**src/rtl/alu_pkg.sv**
```systemverilog
`default_nettype none
// ============================================================================
// Package  : alu_pkg
// Brief    : Shared ALU datapath constants: operation encodings for the
//            adder/subtractor and bit positions for packed status flags.
// Revision : 1.0 - initial release
// ============================================================================
package alu_pkg;

    // Adder/subtractor operation select
    localparam logic OP_ADD = 1'b0;
    localparam logic OP_SUB = 1'b1;

    // Bit positions inside a packed 4-bit status word
    localparam int FLAG_C = 0;
    localparam int FLAG_V = 1;
    localparam int FLAG_Z = 2;
    localparam int FLAG_N = 3;

    // Packs individual status flags into the shared status-word layout
    function automatic logic [3:0] pack_flags(input logic c, input logic v,
                                              input logic z, input logic n);
        logic [3:0] flags;
        flags         = 4'b0000;
        flags[FLAG_C] = c;
        flags[FLAG_V] = v;
        flags[FLAG_Z] = z;
        flags[FLAG_N] = n;
        return flags;
    endfunction

endpackage : alu_pkg
`default_nettype wire

```
**src/rtl/cla_slice.sv**
```systemverilog
`default_nettype none
// ============================================================================
// Module   : cla_slice
// Brief    : Combinational W-bit carry-lookahead adder slice. Carries inside
//            each GROUP-bit group are expanded as sums of generate terms;
//            groups are chained through block-level generate/propagate.
// Revision : 1.0 - initial release
// ============================================================================
module cla_slice #(
    parameter int W     = 8,
    parameter int GROUP = 4
) (
    input  logic [W-1:0] a,
    input  logic [W-1:0] b,
    input  logic         cin,
    output logic [W-1:0] sum,
    output logic         cout,
    output logic         c_msb_in
);

    localparam int C_NGRP = W / GROUP;

    logic [W-1:0] w_g;
    logic [W-1:0] w_p;
    logic [W:0]   w_c;

    assign w_g = a & b;
    assign w_p = a ^ b;

    // Per-bit carries from two-level lookahead: bit carries from the group
    // carry-in, group carry-out from block generate/propagate.
    always_comb begin
        logic v_gc;
        logic v_bg;
        logic v_bp;
        logic v_term;
        logic v_acc;
        w_c    = '0;
        v_gc   = cin;
        v_bg   = 1'b0;
        v_bp   = 1'b1;
        v_term = 1'b0;
        v_acc  = 1'b0;
        for (int j = 0; j < C_NGRP; j++) begin
            for (int i = 0; i < GROUP; i++) begin
                // Group carry-in propagated through all lower bits of the group
                v_term = v_gc;
                for (int m = 0; m < i; m++) begin
                    v_term = v_term & w_p[j*GROUP+m];
                end
                v_acc = v_term;
                // Each lower bit's generate, propagated up to bit i
                for (int k = 0; k < i; k++) begin
                    v_term = w_g[j*GROUP+k];
                    for (int m = k + 1; m < i; m++) begin
                        v_term = v_term & w_p[j*GROUP+m];
                    end
                    v_acc = v_acc | v_term;
                end
                w_c[j*GROUP+i] = v_acc;
            end
            v_bg = 1'b0;
            v_bp = 1'b1;
            for (int i = 0; i < GROUP; i++) begin
                v_bg = w_g[j*GROUP+i] | (w_p[j*GROUP+i] & v_bg);
                v_bp = v_bp & w_p[j*GROUP+i];
            end
            v_gc = v_bg | (v_bp & v_gc);
        end
        w_c[W] = v_gc;
    end

    assign sum      = w_p ^ w_c[W-1:0];
    assign cout     = w_c[W];
    assign c_msb_in = w_c[W-1];

endmodule : cla_slice
`default_nettype wire

```
**src/rtl/cla_addsub_pipe.sv**
```systemverilog
`default_nettype none
// ============================================================================
// Module   : cla_addsub_pipe
// Brief    : Pipelined carry-lookahead adder/subtractor. The WIDTH-bit
//            operation is split into SEGMENTS slices, one per stage, with the
//            carry registered between stages. Valid/ready handshake with a
//            global stall; status flags produced in the last stage.
//            WIDTH must be a multiple of SEGMENTS*GROUP.
// Revision : 1.0 - initial release
// ============================================================================
module cla_addsub_pipe #(
    parameter int WIDTH    = 32,
    parameter int SEGMENTS = 4,
    parameter int GROUP    = 4
) (
    input  logic             clk,
    input  logic             rst,
    input  logic             in_valid,
    output logic             in_ready,
    input  logic [WIDTH-1:0] a,
    input  logic [WIDTH-1:0] b,
    input  logic             ci,
    input  logic             sub,
    output logic             out_valid,
    input  logic             out_ready,
    output logic [WIDTH-1:0] s,
    output logic             carry,
    output logic             overflow,
    output logic             zero,
    output logic             negative
);

    import alu_pkg::*;

    localparam int C_SW = WIDTH / SEGMENTS;

    logic                             w_advance;
    logic [WIDTH-1:0]                 w_b_eff;
    logic                             w_c_eff;

    // Stage-input buses: index k is what stage k consumes this cycle
    logic [SEGMENTS-1:0]              w_v;
    logic [SEGMENTS-1:0]              w_c;
    logic [SEGMENTS-1:0][WIDTH-1:0]   w_a;
    logic [SEGMENTS-1:0][WIDTH-1:0]   w_b;
    logic [SEGMENTS-1:0][WIDTH-1:0]   w_s;

    logic                             r_out_valid;
    logic [WIDTH-1:0]                 r_s;
    logic                             r_carry;
    logic                             r_ovf;
    logic                             r_zero;
    logic                             r_neg;

    // Whole pipe moves together; it only freezes when a result is waiting
    assign w_advance = !r_out_valid || out_ready;
    assign in_ready  = w_advance;

    // Subtraction becomes a + ~b + !ci
    assign w_b_eff = (sub == OP_SUB) ? ~b  : b;
    assign w_c_eff = (sub == OP_SUB) ? ~ci : ci;

    assign w_v[0] = in_valid;
    assign w_a[0] = a;
    assign w_b[0] = w_b_eff;
    assign w_c[0] = w_c_eff;
    assign w_s[0] = '0;

    genvar k;
    generate
        for (k = 0; k < SEGMENTS; k++) begin : g_stage
            logic [C_SW-1:0]  w_sum;
            logic             w_cout;
            logic [WIDTH-1:0] w_res;

            // Merge this stage's slice into the partial result carried so far
            always_comb begin
                w_res = w_s[k];
                w_res[k*C_SW +: C_SW] = w_sum;
            end

            if (k < SEGMENTS - 1) begin : g_mid
                logic             w_cmsb_unused;
                logic             r_v;
                logic             r_c;
                logic [WIDTH-1:0] r_a;
                logic [WIDTH-1:0] r_b;
                logic [WIDTH-1:0] r_acc;

                cla_slice #(
                    .W     (C_SW),
                    .GROUP (GROUP)
                ) u_slice (
                    .a        (w_a[k][k*C_SW +: C_SW]),
                    .b        (w_b[k][k*C_SW +: C_SW]),
                    .cin      (w_c[k]),
                    .sum      (w_sum),
                    .cout     (w_cout),
                    .c_msb_in (w_cmsb_unused)
                );

                // Stage occupancy; cleared by reset so in-flight beats vanish
                always_ff @(posedge clk) begin
                    if (rst) begin
                        r_v <= 1'b0;
                    end else if (w_advance) begin
                        r_v <= w_v[k];
                    end
                end

                // Skew/deskew data; contents are don't-care while r_v is low
                always_ff @(posedge clk) begin
                    if (w_advance) begin
                        r_a   <= w_a[k];
                        r_b   <= w_b[k];
                        r_acc <= w_res;
                        r_c   <= w_cout;
                    end
                end

                assign w_v[k+1] = r_v;
                assign w_a[k+1] = r_a;
                assign w_b[k+1] = r_b;
                assign w_s[k+1] = r_acc;
                assign w_c[k+1] = r_c;
            end else begin : g_last
                logic             w_cmsb;
                // Lower operand slices were consumed by earlier stages
                logic [WIDTH-1:0] w_spent_unused;

                assign w_spent_unused = w_a[k] ^ w_b[k];

                cla_slice #(
                    .W     (C_SW),
                    .GROUP (GROUP)
                ) u_slice (
                    .a        (w_a[k][k*C_SW +: C_SW]),
                    .b        (w_b[k][k*C_SW +: C_SW]),
                    .cin      (w_c[k]),
                    .sum      (w_sum),
                    .cout     (w_cout),
                    .c_msb_in (w_cmsb)
                );

                // Output register: loads only on a valid beat so the result
                // and flags hold their last values across bubbles and stalls
                always_ff @(posedge clk) begin
                    if (rst) begin
                        r_out_valid <= 1'b0;
                        r_s         <= '0;
                        r_carry     <= 1'b0;
                        r_ovf       <= 1'b0;
                        r_zero      <= 1'b0;
                        r_neg       <= 1'b0;
                    end else if (w_advance) begin
                        r_out_valid <= w_v[k];
                        if (w_v[k]) begin
                            r_s     <= w_res;
                            r_carry <= w_cout;
                            r_ovf   <= w_cmsb ^ w_cout;
                            r_zero  <= (w_res == '0);
                            r_neg   <= w_res[WIDTH-1];
                        end
                    end
                end
            end
        end
    endgenerate

    assign out_valid = r_out_valid;
    assign s         = r_s;
    assign carry     = r_carry;
    assign overflow  = r_ovf;
    assign zero      = r_zero;
    assign negative  = r_neg;

endmodule : cla_addsub_pipe
`default_nettype wire

```
**config.mk**
```make
export PLATFORM = ihp-sg13g2
export DESIGN_NAME = cla_addsub_pipe
export DESIGN_NICKNAME = d
export VERILOG_FILES = /design/src/rtl/alu_pkg.sv /design/src/rtl/cla_slice.sv /design/src/rtl/cla_addsub_pipe.sv
export SDC_FILE = /design/constraint.sdc
export NUM_CORES = 1
export LEC_CHECK = 0
export BUFFER_PORTS_ARGS = -buffer_cell sg13g2_buf_2
export CAP_MARGIN = 20
export CORE_MARGIN = 25
export CORE_UTILIZATION = 40
export DETAILED_ROUTE_END_ITERATION = 7
export PLACE_DENSITY_LB_ADDON = 0.3
export SLEW_MARGIN = 20
export SYNTH_ARGS = -nofsm -noshare
export SYNTH_HDL_FRONTEND = slang
export SYNTH_SLANG_ARGS = --single-unit
export TNS_END_PERCENT = 10
```
**constraint.sdc**
```tcl
create_clock -name clk -period 1.8 [get_ports clk]
set_clock_uncertainty 0.05 [all_clocks]
set_input_delay 0.27 -clock clk [delete_from_list [all_inputs] [get_ports clk]]
set_output_delay 0.27 -clock clk [all_outputs]
set_load 0.005 [all_outputs]
```
* After elaboration in Yosys (flattened, before gate mapping)
Index checks and enable logic that the tools add are counted.
** Storage, ports and cells
- Flip-flop bits (word level) :: 283
- Input port bits :: 70
- Output and inout bits :: 38
- Word-level logic and storage cells :: 218
** Cells by class
- Muxes and demuxes :: 2
- Bitwise gates (word level) :: 191
- Reductions and logical operators :: 4
** Operators with widths (number)
- AND 1 bit :: 96
- OR 1 bit :: 80
- bitwise XOR 8 bit :: 8
- AND 8 bit :: 4
- zero test 32 bit :: 1
- 2-to-1 mux 32 bit :: 1
- inverter 32 bit :: 1
- AND reduction 2 bit :: 1
- zero test 1 bit :: 1
- logical OR 1 bit :: 1
- 2-to-1 mux 1 bit :: 1
- inverter 1 bit :: 1
- bitwise XOR 1 bit :: 1

* Logic depth before layout (Yosys ltp)
Gate-level depths: netlist of the first run.
- Word-level depth :: 17
- Depth in mapped cells :: 11

* By module
From an unflattened synthesis of the first run, not the netlist that was laid out.
** Second synthesis, totals
- Cells, all modules :: 865
- Area, all modules :: 17285.5 sq um
** Modules (own cells, without submodules)
- cla_addsub_pipe :: instances 1, cells each 561, area each 14070.7 sq um, seq. area each 9111.9 sq um
- cla_slice :: instances 4, cells each 76, area each 803.7 sq um, seq. area each 0.0 sq um

* Least setup slack after synthesis of the first run
OpenSTA, ideal clock, no wires.
- Kind :: input to register
- From :: input a[0]
- To :: register g_stage[0].g_mid.r_acc[7]
- Library setup time :: 0.124 ns
- Arrival :: 1.455 ns
- Slack :: 0.171 ns
- Cell stages on the path :: 11
- Path buffers :: 3
- Cell sequence :: buf_2 nand2b_1 nand4_1 buf_8 a221oi_1 buf_4 o21ai_1 nand3b_1 o21ai_1 and3_1 or4_1
** On the way
- Word-level cells in the longest chain between the ends :: 15
- Elaborated cells on any way between the ends :: 20
- Classes of those cells :: 20 x bitwise
** Ends and longest elaborated chain
- from (decl) :: RTL line cla_addsub_pipe.sv:20 : input logic [WIDTH-1:0] a,
- AND 8 bit :: RTL line cla_slice.sv:27 : assign w_g = a & b;
- AND 1 bit :: RTL line cla_slice.sv:65 : v_bg = w_g[j*GROUP+i] | (w_p[j*GROUP+i] & v_bg);
- OR 1 bit :: RTL line cla_slice.sv:65
- AND 1 bit :: RTL line cla_slice.sv:65
- OR 1 bit :: RTL line cla_slice.sv:65
- AND 1 bit :: RTL line cla_slice.sv:65
- OR 1 bit :: RTL line cla_slice.sv:65
- OR 1 bit (*) :: RTL line cla_slice.sv:68 : v_gc = v_bg | (v_bp & v_gc);
- AND 1 bit (*) (3 in series) :: RTL line cla_slice.sv:49 : v_term = v_term & w_p[j*GROUP+m];
- OR 1 bit (*) (3 in series) :: RTL line cla_slice.sv:58 : v_acc = v_acc | v_term;
- bitwise XOR 8 bit (*) :: RTL line cla_slice.sv:73 : assign sum = w_p ^ w_c[W-1:0];
- to (signal assigned) :: RTL line cla_addsub_pipe.sv:116 : r_acc <= w_res;
- to (decl) :: RTL line cla_addsub_pipe.sv:88 : logic [WIDTH-1:0] r_acc;
Mark *: on every way between the ends. The rest lies on a longest branch, timed or not.
A chain may end at the register's enable or synchronous reset.

* Worst setup path after layout of the first run
- From :: register g_stage[2].g_mid.r_b[25]
- To :: register r_zero (netlist: zero)
** On the way
- Word-level cells in the longest chain between the ends :: 16
- Elaborated cells on any way between the ends :: 33
- Classes of those cells :: 32 x bitwise; 1 x reduce/logical
** Ends and longest elaborated chain
- from (decl) :: RTL line cla_addsub_pipe.sv:87 : logic [WIDTH-1:0] r_b;
- from (signal assigned) :: RTL line cla_addsub_pipe.sv:115 : r_b <= w_b[k];
- bitwise XOR 8 bit :: RTL line cla_slice.sv:28 : assign w_p = a ^ b;
- AND 1 bit :: RTL line cla_slice.sv:56, cla_slice.sv:65
- OR 1 bit :: RTL line cla_slice.sv:65
- AND 1 bit :: RTL line cla_slice.sv:65
- OR 1 bit :: RTL line cla_slice.sv:65
- AND 1 bit :: RTL line cla_slice.sv:65
- OR 1 bit :: RTL line cla_slice.sv:65
- OR 1 bit :: RTL line cla_slice.sv:68
- AND 1 bit (3 in series) :: RTL line cla_slice.sv:49
- OR 1 bit (3 in series) :: RTL line cla_slice.sv:58
- bitwise XOR 8 bit (*) :: RTL line cla_slice.sv:73
- zero test 32 bit (*) :: RTL line cla_addsub_pipe.sv:161 : r_zero <= (w_res == '0);
- to (signal assigned) :: RTL line cla_addsub_pipe.sv:161
- to (decl) :: RTL line cla_addsub_pipe.sv:52 : logic r_zero;
Marked as above.

==> summary.md, run 1 <==
| Metric | Value |
|---|---|
| Final worst slack | 203 ps |
| Crit-path slowest cell | dfrbpq_1 |
| Pre-antenna DRT Iters | 4 |
| Top post-synthesis cells by count | 186 x dfrbpq_1, 130 x nand2_1, 96 x mux2_1 |
| Full die area | 0.0649 mm2 |
| Cell area after synthesis | 0.0168 mm2 |
| Worst path cell trace | nand2_1 -> and3_1 -> o21ai_1 -> nand2_1 -> a22oi_1 -> xnor2_1 -> or4_1 -> o21ai_1 |
| DIE HEIGHT | 255 um |
| Wirelength per Cell | 22.3 um |
| Row cnt | 53 |
| Reg-to-reg critical path endpoint | zero |
| #FFs+latches synth | 186 |
| Initial antenna violation count | 0 |
| Final core utilization | 50.8% |
| Kind of critical path | flop to flop |
| Leak | 1380 nW |
| Slowest cell delay on critical path | 230 ps |
| Yosys top cell area share | 54.4% |
| Critical Path RT | 1990 ps |
| Worst r2r path cells | 8 |
| Post-synth cell types | 32 |
| Final std cells w/o fill | 1277 |
| Slew @ Worst Pin | 298 ps |
| Stages on worst setup path | 8 |
| Arrival @ worst endpoint | 1790 ps |
| Largest delay share family, worst path | simple AND/OR/NAND/NOR gates |
| Syn_area_per_cell | 18.5 um2 |
| HP Class | primary input to flop |
| RSZ-0062 raised after global routing | false |
| Syn Inst Count | 905 |
| Max Cap Viol | 0 |
| Dpl cells | 1218 |
| Worst-Skew Late Latency | 370 ps |
| I/O Pins | 108 |
| Final Hold Vio Count | 0 |
| Clk buf depth | 3 |
| Fillers | 2308 |
| Nets | 1343 |
| # clock sinks | 186 |
| Max-fanout violation count | 1 |
| Detail Route Antenna Nets | 0 |
| Port bufs | 107 |
| GRT overflow | 0 |
| Final Wtd Congestion | 0.511 |
| Synthesis Warnings | 1 |
| Post-CTS sizing | 0 |
| Max FO, Critical Path | 5 |
| Fin crit share | 88.7% |
| Layout cell share with drive strength beyond 1 | 12.9% |
| Num CTS Buffers | 49 |
| Tmin final | 1600 ps |
| Max_slew headroom | 88.1% |
| Via Count | 6741 |
| Type of origin of the critical path | flop |
| Clock transition at path regs | 30 ps |
| Maximum vdd drop | 15400 uV |
| R2r startpoint | g_stage[2].g_mid.r_b[25] |
| CTS tree | built |
| Root Buffer | buf_8 |
| Crit. Startpoint | g_stage[2].g_mid.r_b[25] |
| Vias in the first global route | 7143 |
| Setup violations, final | 0 |
| Outcome | complete, but fails checks |
| CP bufs+invs | 0 |
| H-tree levels | 5 |
| Worst reg-to-reg setup slack | 200 ps |
| Seq/Total Area, Yosys | 54.4% |
| Fmax achieved | 626 MHz |
| Max-slew violations | 0 |
| Pre-CTS WS | -84.4 ps |
| Pwr per Cell Area | 550 mW/mm2 |
| Crit path to | zero |
| Pin count of the biggest net entering global routing | 17 |
| Drt via density | 5.28 |
| Post-synth top flop | dfrbpq_1 |
| Post-DP HPWL | 22700 um |
| Total routed wirelength | 28500 um |
| # DRC | 0 |
| Antenna fix cells | 0 |
| Layout area overhead | 23.8% |
| Ranking of synthesized cells by area | dfrbpq_1 54%, mux2_1 10%, nand2_1 5.6% |
| Well Taps | 0 |
| Core ar. | 0.0409 mm2 |
| Critical path capture point type | flop |
| GRT Util Overall | 5.88% |
| Die Width | 255 um |
| Starting Density | 41.0% |
| Synth area leader | dfrbpq_1 |
| Failing checks | fanout limit |
| First-pass GRT wire length | 44900 um |
| Initial drt markers | 264 |
| Count leader, synth | dfrbpq_1 |
## stage by stage
| step | TNS [ps] | instance area (um2) | hold slack [ps] | power [mW] |
|---|---|---|---|---|
| floorplan | 0 | 18100 | 212 | 7.20 |
| finish | 0 | 20800 | 39.0 | 11.4 |
| CTS | 0 | 20700 | 11.7 | 11.5 |
| global placement | 0 | 19200 | 221 | 7.50 |
| global route | 0 | 20800 | 1.26 | 11.8 |
| detailed placement | -175 | 19200 | 226 | 7.54 |
## power by group
part	switching, mW	internal [mW]
Sequential	0.285	6.20
Clock	1.28	2.65
Combinational	0.477	0.520
Total	2.04	9.37
## logic make-up (layout without fill, tap and decap cells)
family	count (synthesis)	in the layout	synth area share (%)
simple gates	284	284	14.0
flops	186	186	54.4
compound gates	168	168	9.68
mux	96	96	10.4
xor+xnor	89	89	7.71
buf+inv	81	268	3.83
other cells	1	186	0.0433
## layout by cell type, fill, tap and decap left out, drive strengths merged, types with 3 or more instances in the layout
cell / instances
a21o: 3
a21oi: 65
a221oi: 13
a22oi: 10
and2: 11
and3: 7
buf: 246
dfrbpq: 186
inv: 21
mux2: 96
nand2: 131
nand2b: 13
nand3: 10
nand4: 7
nor2: 54
nor3: 14
nor4: 14
o21ai: 77
or2: 13
or4: 3
tiehi: 186
xnor2: 60
xor2: 29
## layout make-up
type                            count  area, um2  share of cell area (%)
Multi-Input combinational cell    637       7000                    33.7
Clock inverter                      6       32.7                   0.157
Inverter                           15       81.6                   0.393
Tie cell                          186       1350                    6.50
Clock buffer                       49       1500                    7.25
Sequential cell                   186       9110                    43.9
Timing Repair Buffer              198       1670                    8.06
## what timing repair did
action                                  4_1_cts  5_1_grt
setup buffers                                 0        3
endpoints found under the hold margin         1        0
endpoints found under the setup margin        0        1
hold buffers                                  1        0
## worst min-delay path by stage
| stage | from | end | depth (start not counted) |
|---|---|---|---|
| 2_1_floorplan | g_stage[0].g_mid.r_b[24] | g_stage[0].g_mid.r_b[24] | 2 |
| 3_3_place_gp | g_stage[0].g_mid.r_b[16] | g_stage[0].g_mid.r_b[16] | 2 |
| 3_5_place_dp | g_stage[0].g_mid.r_b[18] | g_stage[0].g_mid.r_b[18] | 2 |
| 4_1_cts | a[12] | g_stage[0].g_mid.r_a[12] | 2 |
| 5_1_grt | a[12] | g_stage[0].g_mid.r_a[12] | 2 |
| 6_report | a[9] | g_stage[0].g_mid.r_a[9] | 2 |
## routing by layer
| metal | global-route usage, % | routed length, um | up-vias |
|---|---|---|---|
| Metal5 | 0 | 0 | - |
| Metal4 | 0 | 206 | 0 |
| Metal3 | 10.6 | 14200 | 51 |
| Metal2 | 13.2 | 14200 | 2900 |
| Metal1 | - | - | 3790 |
## flip-flops by register name, summed over array words and instances (netlist names)
signal,cells
carry,1
g_stage.g_mid.r_a,48
g_stage.g_mid.r_acc,48
g_stage.g_mid.r_b,48
g_stage.g_mid.r_c,3
g_stage.g_mid.r_v,3
out_valid,1
overflow,1
s,32
zero,1
Power figures use the tool's default switching activity.
==> run 2: changes to the inputs <==
- ABC_AREA: default -> 1
==> run 2 against run 1 <==
The run still ends with fanout limit unresolved. Synthesized cell count decreased by 5.1%. Final cell count shrank 3.6%. Total power up 1.2%. Global-route usage down 0.39 points. Flip-flop and latch count unchanged. Fmax up 3.1%. Routed wire length down 13%. Largest cell class unchanged. Highest routed layer unchanged.
==> summary.md, run 2 <==
| Metric | Value |
|---|---|
| Outcome | complete, but fails checks (unchanged) |
| Failing checks | fanout limit (unchanged) |
| Starting Density | 41.0% (about the same) |
| Int Power | 9.46 mW (was 9.37 mW) |
| GRT overflow | 0 (unchanged) |
| Top Registers | g_stage.g_mid.r_a x48, g_stage.g_mid.r_acc x48, g_stage.g_mid.r_b x48 (unchanged) |
| Max_slew headroom | 89.5% (was 88.1%) |
| Kind of critical path | flop to flop (unchanged) |
| Setup TNS | 0 ps (unchanged) |
| Worst r2r path cells | 8 (unchanged) |
| WL Metal4 | 49 um (was 206 um) |
| Storage element area | 0.00911 mm2 (unchanged) |
| Syn_area_per_cell | 18.0 um2 (was 18.5 um2) |
| Fin crit share | 86.0% (was 88.7%) |
| Leak | 1250 nW (was 1380 nW) |
| Cell area after synthesis | 0.0155 mm2 (was 0.0168 mm2) |
| Pin count of the biggest net entering global routing | 17 (unchanged) |
| Max-slew violations | 0 (unchanged) |
| Num CTS Buffers | 49 (unchanged) |
| Reg-to-reg critical path endpoint | g_stage[0].g_mid.r_b[8] (was zero) |
| Tmin final | 1550 ps (was 1600 ps) |
| Critical path capture point type | flop (unchanged) |
| GRT Util Overall | 5.49% (was 5.88%) |
| Ranking of synthesized cells by area | dfrbpq_1 59%, a21oi_1 6.1%, o21ai_1 5.5% (was dfrbpq_1 54%, mux2_1 10%, nand2_1 5.6%) |
| R2r startpoint | out_valid (was g_stage[2].g_mid.r_b[25]) |
| Antenna fix cells | 0 (unchanged) |
| Root Buffer | buf_8 (unchanged) |
| Maximum vdd drop | 18600 uV (was 15400 uV) |
| I/O Pins | 108 (unchanged) |
| Pre-antenna DRT Iters | 4 (unchanged) |
| Pwr per Cell Area | 592 mW/mm2 (was 550 mW/mm2) |
| Initial antenna violation count | 0 (unchanged) |
| Metal2 WL | 11500 um (was 14200 um) |
| Well Taps | 0 (unchanged) |
| Critical Path RT | 1990 ps (about the same) |
| Post-CTS sizing | 0 (unchanged) |
| # DRC | 0 (unchanged) |
| Row cnt | 51 (was 53) |
| Seq/Total Area, Yosys | 58.9% (was 54.4%) |
| Setup repair bufs after CTS | 0 (unchanged) |
| Post-synth cell types | 25 (was 32) |
| H-tree levels | 5 (unchanged) |
| # clock sinks | 186 (unchanged) |
| Setup violations, final | 0 (unchanged) |
| Final Wtd Congestion | 0.511 (about the same) |
| Initial drt markers | 177 (was 264) |
| Total routed wirelength | 24800 um (was 28500 um) |
| Switch share | 18.1% (was 17.9%) |
| HP Class | primary input to flop (unchanged) |
| Nets | 1297 (was 1343) |
| Post-DP HPWL | 19700 um (was 22700 um) |
| Worst-Skew Late Latency | 370 ps (about the same) |
| Most frequent cells in the layout | 186 x dfrbpq_1, 186 x tiehi, 111 x buf_2 (was 186 x dfrbpq_1, 186 x tiehi, 130 x nand2_1) |
| Drt via density | 4.86 (was 5.28) |
| Layout area overhead | 26.0% (was 23.8%) |
| First-pass GRT wire length | 39400 um (was 44900 um) |
| #FFs+latches synth | 186 (unchanged) |
| Yosys top cell area share | 58.9% (was 54.4%) |
| Slew @ Worst Pin | 264 ps (was 298 ps) |
| Die Width | 247 um (was 255 um) |
| Via Count | 5987 (was 6741) |
| Destination of the worst hold path | g_stage[0].g_mid.r_a[27] (was g_stage[0].g_mid.r_a[9]) |
| Vias in the first global route | 6665 (was 7143) |
| Tot Pwr | 11.5 mW (was 11.4 mW) |
| Clock transition at path regs | 30 ps (about the same) |
| CTS tree | built (unchanged) |
| Worst reg-to-reg setup slack | 250 ps (was 200 ps) |
| Fillers | 2149 (was 2308) |
| Fmax achieved | 646 MHz (was 626 MHz) |
| Synth area leader | dfrbpq_1 (unchanged) |
| Core ar. | 0.0378 mm2 (was 0.0409 mm2) |
| Syn Inst Count | 859 (was 905) |
| Min-delay src | a[27] (was a[9]) |
| DIE HEIGHT | 247 um (was 255 um) |
| Reg power frac | 56.8% (was 56.9%) |
| Max Cap Viol | 0 (unchanged) |
| Arrival @ worst endpoint | 1740 ps (was 1790 ps) |
| Final core utilization | 51.6% (was 50.8%) |
| Full die area | 0.0609 mm2 (was 0.0649 mm2) |
| Detail Route Antenna Nets | 0 (unchanged) |
| Type of origin of the critical path | flop (unchanged) |
| Layout cell share with drive strength beyond 1 | 14.8% (was 12.9%) |
| NetSw | 2.09 mW (was 2.04 mW) |
| Comb pwr share | 9.2% (was 8.7%) |
| Clk buf depth | 3 (unchanged) |
| Metal3 WL post-DR | 13200 um (was 14200 um) |
| RSZ-0062 raised after global routing | false (unchanged) |
| Top post-synthesis cells by count | 186 x dfrbpq_1, 104 x a21oi_1, 97 x nand2_1 (was 186 x dfrbpq_1, 130 x nand2_1, 96 x mux2_1) |
| Multi-input logic area | 0.00558 mm2 (was 0.00700 mm2) |
| Final Hold Vio Count | 0 (unchanged) |
| Max FO, Critical Path | 8 (was 5) |
| Post-synth top flop | dfrbpq_1 (unchanged) |
| Wirelength per Cell | 20.2 um (was 22.3 um) |
| Clock power frac | 34.0% (was 34.4%) |
| Hold depth | 3 (was 2) |
| Max-fanout violation count | 1 (unchanged) |
| Port bufs | 107 (unchanged) |
| Synthesis Warnings | 1 (unchanged) |
| Count leader, synth | dfrbpq_1 (unchanged) |
[run 2: cell types whose count changed after synthesis, moves of 29 or more]
cell,change
nand2_1,-33
inv_1,+60
a21oi_1,+39
mux2_1,-56
nor2_1,+29
[run 2: repair_timing]
item | CTS | global route
hold endpoints to repair | 2 | 1
hold buffers | 1 | 1
setup endpoints to repair | 0 | 0
[run 2: layout make-up]
type                    instances  share of cell area (%)
multi-input cells             553                    28.6
inverters                      75                    2.09
tie cells                     186                    6.92
repair buffers                176                    7.75
clock inverters                 6                   0.168
clock buffers                  49                    7.72
flip-flops and latches        186                    46.7
[run 2: power groups by stage]
stage	registers, mW	clock network, mW	logic, mW
2_1_floorplan	6.53	0	0.799
3_3_place_gp	6.61	0	1.06
3_5_place_dp	6.62	0	1.08
4_1_cts	6.58	4.00	1.08
5_1_grt	6.62	4.19	1.23
6_report	6.57	3.92	1.06
[run 2: routing by layer]
metal | vias up | global-route usage [%] | part of all wire [%]
Metal4 | 0 | 0 | 0.20
Metal3 | 12 | 10.9 | 53
Metal2 | 2485 | 11.0 | 46
Metal1 | 3490 | - | -
Metal5 | - | 0 | 0
[run 2: cell families after synthesis]
logic type	Yosys count	synth area share, %
AOI/OAI and AO/OA	202	12.0
muxes	40	4.69
xor gates and xnor gates	82	7.69
DFF	186	58.9
and+or+nand+nor	229	11.7
buffers and inverters	119	5.02
other	1	0.0469
[run 2: per-stage QoR]
| stage | hold WS [ps] | setup slack [ps] | area [um2] | cells |
|---|---|---|---|---|
| global route | 1.86 | 30.9 | 19500 | 1231 |
| finish | 27.9 | 251 | 19500 | 1231 |
| floorplan | 217 | 307 | 16800 | 1044 |
| detailed placement | 232 | 101 | 17900 | 1174 |
| CTS | 5.87 | 191 | 19500 | 1230 |
| global placement | 228 | 138 | 17900 | 1174 |
[run 2: worst max-delay path: stages (launching register included)]
cell      delay [ps]
dfrbpq_1         180
nor2b_1          150
buf_2            160
buf_1            190
buf_1            190
buf_1            180
buf_1            180
nand2_1           90
o21ai_1           50
[run 2: worst max-delay path by stage]
stage / startpoint / end / cells after the start
CTS: out_valid / g_stage[0].g_mid.r_b[8] / 8
detailed placement: out_ready / g_stage[0].g_mid.r_b[8] / 9
global route: g_stage[0].g_mid.r_b[8] / g_stage[1].g_mid.r_acc[15] / 15
global placement: out_ready / g_stage[0].g_mid.r_b[8] / 9
finish: out_valid / g_stage[0].g_mid.r_b[8] / 8
floorplan: sub / g_stage[0].g_mid.r_c / 16
==> run 3: changes to the inputs <==
- BUFFER_PORTS_ARGS: -buffer_cell sg13g2_buf_2 -> -buffer_cell sg13g2_buf_4
==> run 3 against run 2 <==
The run still ends with fanout limit unresolved. Final cell count barely moved. Hold slack improved by 3.8 ps. Total power rose by 0.30%. Clock power barely moved. Critical path depth fell by 2. Die area did not move. Flip-flop and latch count did not move. Non-clock buffer count rose by 1. Sequential power barely moved. Combinational power rose by 6%. Setup slack got worse by 24 ps. Largest power group unchanged.
==> summary.md, run 3 (synthesis results as in run 2) <==
| Metric | Value |
|---|---|
| Dpl cells | 1174 (unchanged) |
| Drt via density | 4.87 (was 4.86) |
| Critical Path RT | 1480 ps (was 1990 ps) |
| Metal3 usage | 10.9% (about the same) |
| Fin crit share | 87.4% (was 86.0%) |
| Max-slew violations | 0 (unchanged) |
| Min-delay src | a[28] (was a[27]) |
| Max_slew headroom | 89.4% (was 89.5%) |
| Worst-Skew Late Latency | 370 ps (about the same) |
| CTS tree | built (unchanged) |
| Setup violations, final | 0 (unchanged) |
| Hold WS | 31.8 ps (was 27.9 ps) |
| First-pass GRT wire length | 40400 um (was 39400 um) |
| Metal2 usage | 11.7% (was 11.0%) |
| Antenna fix cells | 0 (unchanged) |
| I/O Pins | 108 (unchanged) |
| Design area | 0.0201 mm2 (was 0.0195 mm2) |
| Nets | 1298 (was 1297) |
| Layout cell share with drive strength beyond 1 | 14.9% (was 14.8%) |
| Pre-antenna DRT Iters | 4 (unchanged) |
| Starting Density | 41.0% (unchanged) |
| CP bufs+invs | 5 (unchanged) |
| Vias in the first global route | 6613 (was 6665) |
| DIE HEIGHT | 247 um (unchanged) |
| Destination of the worst hold path | g_stage[0].g_mid.r_a[28] (was g_stage[0].g_mid.r_a[27]) |
| RSZ-0062 raised after global routing | false (unchanged) |
| Max Cap Viol | 0 (unchanged) |
| Total routed wirelength | 25300 um (was 24800 um) |
| Row cnt | 51 (unchanged) |
| Setup TNS | 0 ps (unchanged) |
| Fmax achieved | 636 MHz (was 646 MHz) |
| Wirelength per Cell | 20.6 um (was 20.2 um) |
| Hold depth | 3 (unchanged) |
| Arrival @ worst endpoint | 1250 ps (was 1740 ps) |
| HP Class | primary input to flop (unchanged) |
| Most frequent cells in the layout | 186 x dfrbpq_1, 186 x tiehi, 109 x buf_4 (was 186 x dfrbpq_1, 186 x tiehi, 111 x buf_2) |
| Die Width | 247 um (unchanged) |
| # clock sinks | 186 (unchanged) |
| Pre-CTS WS | 134 ps (was 101 ps) |
| Pwr per Cell Area | 576 mW/mm2 (was 592 mW/mm2) |
| Final Hold Vio Count | 0 (unchanged) |
| Top Registers | g_stage.g_mid.r_a x48, g_stage.g_mid.r_acc x48, g_stage.g_mid.r_b x48 (unchanged) |
| Initial drt markers | 213 (was 177) |
| Clock transition at path regs | 30 ps (about the same) |
| Final std cells w/o fill | 1232 (was 1231) |
| Final worst slack | 227 ps (was 251 ps) |
| R2r startpoint | g_stage[0].g_mid.r_b[8] (was out_valid) |
| H-tree levels | 5 (unchanged) |
| Outcome | complete, but fails checks (unchanged) |
| Port bufs | 107 (unchanged) |
| Slew @ Worst Pin | 266 ps (was 264 ps) |
| WL Metal4 | 84 um (was 49 um) |
| Crit-path slowest cell | dfrbpq_1 (was buf_1) |
| Maximum vdd drop | 6300 uV (was 18600 uV) |
| Worst path cell trace | nor2b_1 -> buf_4 -> buf_2 -> inv_1 -> buf_4 -> buf_4 (was nor2b_1 -> buf_2 -> buf_1 -> buf_1 -> buf_1 -> buf_1 -> nand2_1 -> o21ai_1) |
| Post-DP HPWL | 20000 um (was 19700 um) |
| Full die area | 0.0609 mm2 (unchanged) |
| Slowest cell delay on critical path | 180 ps (was 190 ps) |
| Detail Route Antenna Nets | 0 (unchanged) |
| Worst r2r path cells | 15 (was 8) |
| Fillers | 2129 (was 2149) |
| Core ar. | 0.0378 mm2 (unchanged) |
| Well Taps | 0 (unchanged) |
| GR peak layer | Metal2 (unchanged) |
| Critical path capture point type | primary output (was flop) |
| Leak | 1230 nW (was 1250 nW) |
| Initial antenna violation count | 0 (unchanged) |
| GRT overflow | 0 (unchanged) |
| Clk buf depth | 3 (unchanged) |
| Metal3 WL post-DR | 13200 um (about the same) |
| Layout area overhead | 29.9% (was 26.0%) |
| Tmin final | 1570 ps (was 1550 ps) |
| Type of origin of the critical path | flop (unchanged) |
| Reg-to-reg critical path endpoint | g_stage[1].g_mid.r_acc[15] (was g_stage[0].g_mid.r_b[8]) |
| Metal4 GRT Util | 0% (unchanged) |
| Metal2 WL | 12100 um (was 11500 um) |
| Worst reg-to-reg setup slack | 230 ps (was 250 ps) |
| Placed inst area | 0.0185 mm2 (was 0.0179 mm2) |
| Largest delay share family, worst path | buffers and inverters (unchanged) |
| Max FO, Critical Path | 8 (unchanged) |
| Final Wtd Congestion | 0.512 (was 0.511) |
| Kind of critical path | flop to primary output (was flop to flop) |
| Pin count of the biggest net entering global routing | 17 (unchanged) |
| Failing checks | fanout limit (unchanged) |
| Root Buffer | buf_8 (unchanged) |
| Via Count | 5994 (was 5987) |
| GRT Util Overall | 5.65% (was 5.49%) |
| # DRC | 0 (unchanged) |
| Most frequent CP cell | buf_4 (was buf_1) |
| Max-fanout violation count | 1 (unchanged) |
| Num CTS Buffers | 49 (unchanged) |
-- run 3: cell types whose count changed in the layout (fill, tap and decap cells not counted) --
| cell | delta |
|---|---|
| buf_1 | -1 |
| buf_2 | -106 |
| buf_4 | +107 |
| dlygate4sd3_1 | +1 |
-- run 3: worst max path at each step --
stage                                  startpoint                         end  slack [ps]  cells past startpoint
after detailed placement                      sub        g_stage[0].g_mid.r_c         130                     16
final                                   out_valid                    in_ready         230                      6
after floorplan                               sub        g_stage[0].g_mid.r_c         310                     16
after CTS                               out_valid                    in_ready          90                      6
after global placement                  out_ready     g_stage[0].g_mid.r_a[8]         180                      9
after global routing      g_stage[0].g_mid.r_b[8]  g_stage[1].g_mid.r_acc[15]          20                     15
-- run 3: layer usage --
| layer | up-vias | share of wire [%] |
|---|---|---|
| Metal2 | 2491 | 48 |
| Metal5 | - | 0 |
| Metal1 | 3491 | - |
| Metal4 | 0 | 0.33 |
| Metal3 | 12 | 52 |
-- run 3: final cells by class --
cell class              instances  area, um2  area share (%)
clock buffers                  49       1500            7.48
clock inverters                 6       32.7           0.163
inverters                      75        408            2.03
multi-input cells             553       5580            27.8
flip-flops and latches        186       9110            45.3
tie cells                     186       1350            6.72
repair buffers                177       2110            10.5
-- run 3: tightest hold or removal path: stages --
cell	delay, ps
buf_4	60
nor2_1	60
a21oi_1	30
-- run 3: timing repair --
action,CTS,global route
endpoints found under the hold margin,3,1
setup endpoints to repair,0,1
hold buffers,2,1
gates resized for setup,0,2
setup buffers,0,0
-- run 3: per-stage QoR --
step / power, mW / util [%]
finish: 11.6 / 53.2
detailed placement: 7.75 / 49.0
CTS: 11.7 / 53.2
global route: 12.1 / 53.2
floorplan: 7.33 / -
global placement: 7.71 / 49.0
-- run 3: power by group --
group	total, mW	switching (mW)	internal (mW)
Combinational	1.12	0.581	0.535
Sequential	6.56	0.236	6.33
Clock	3.90	1.26	2.65
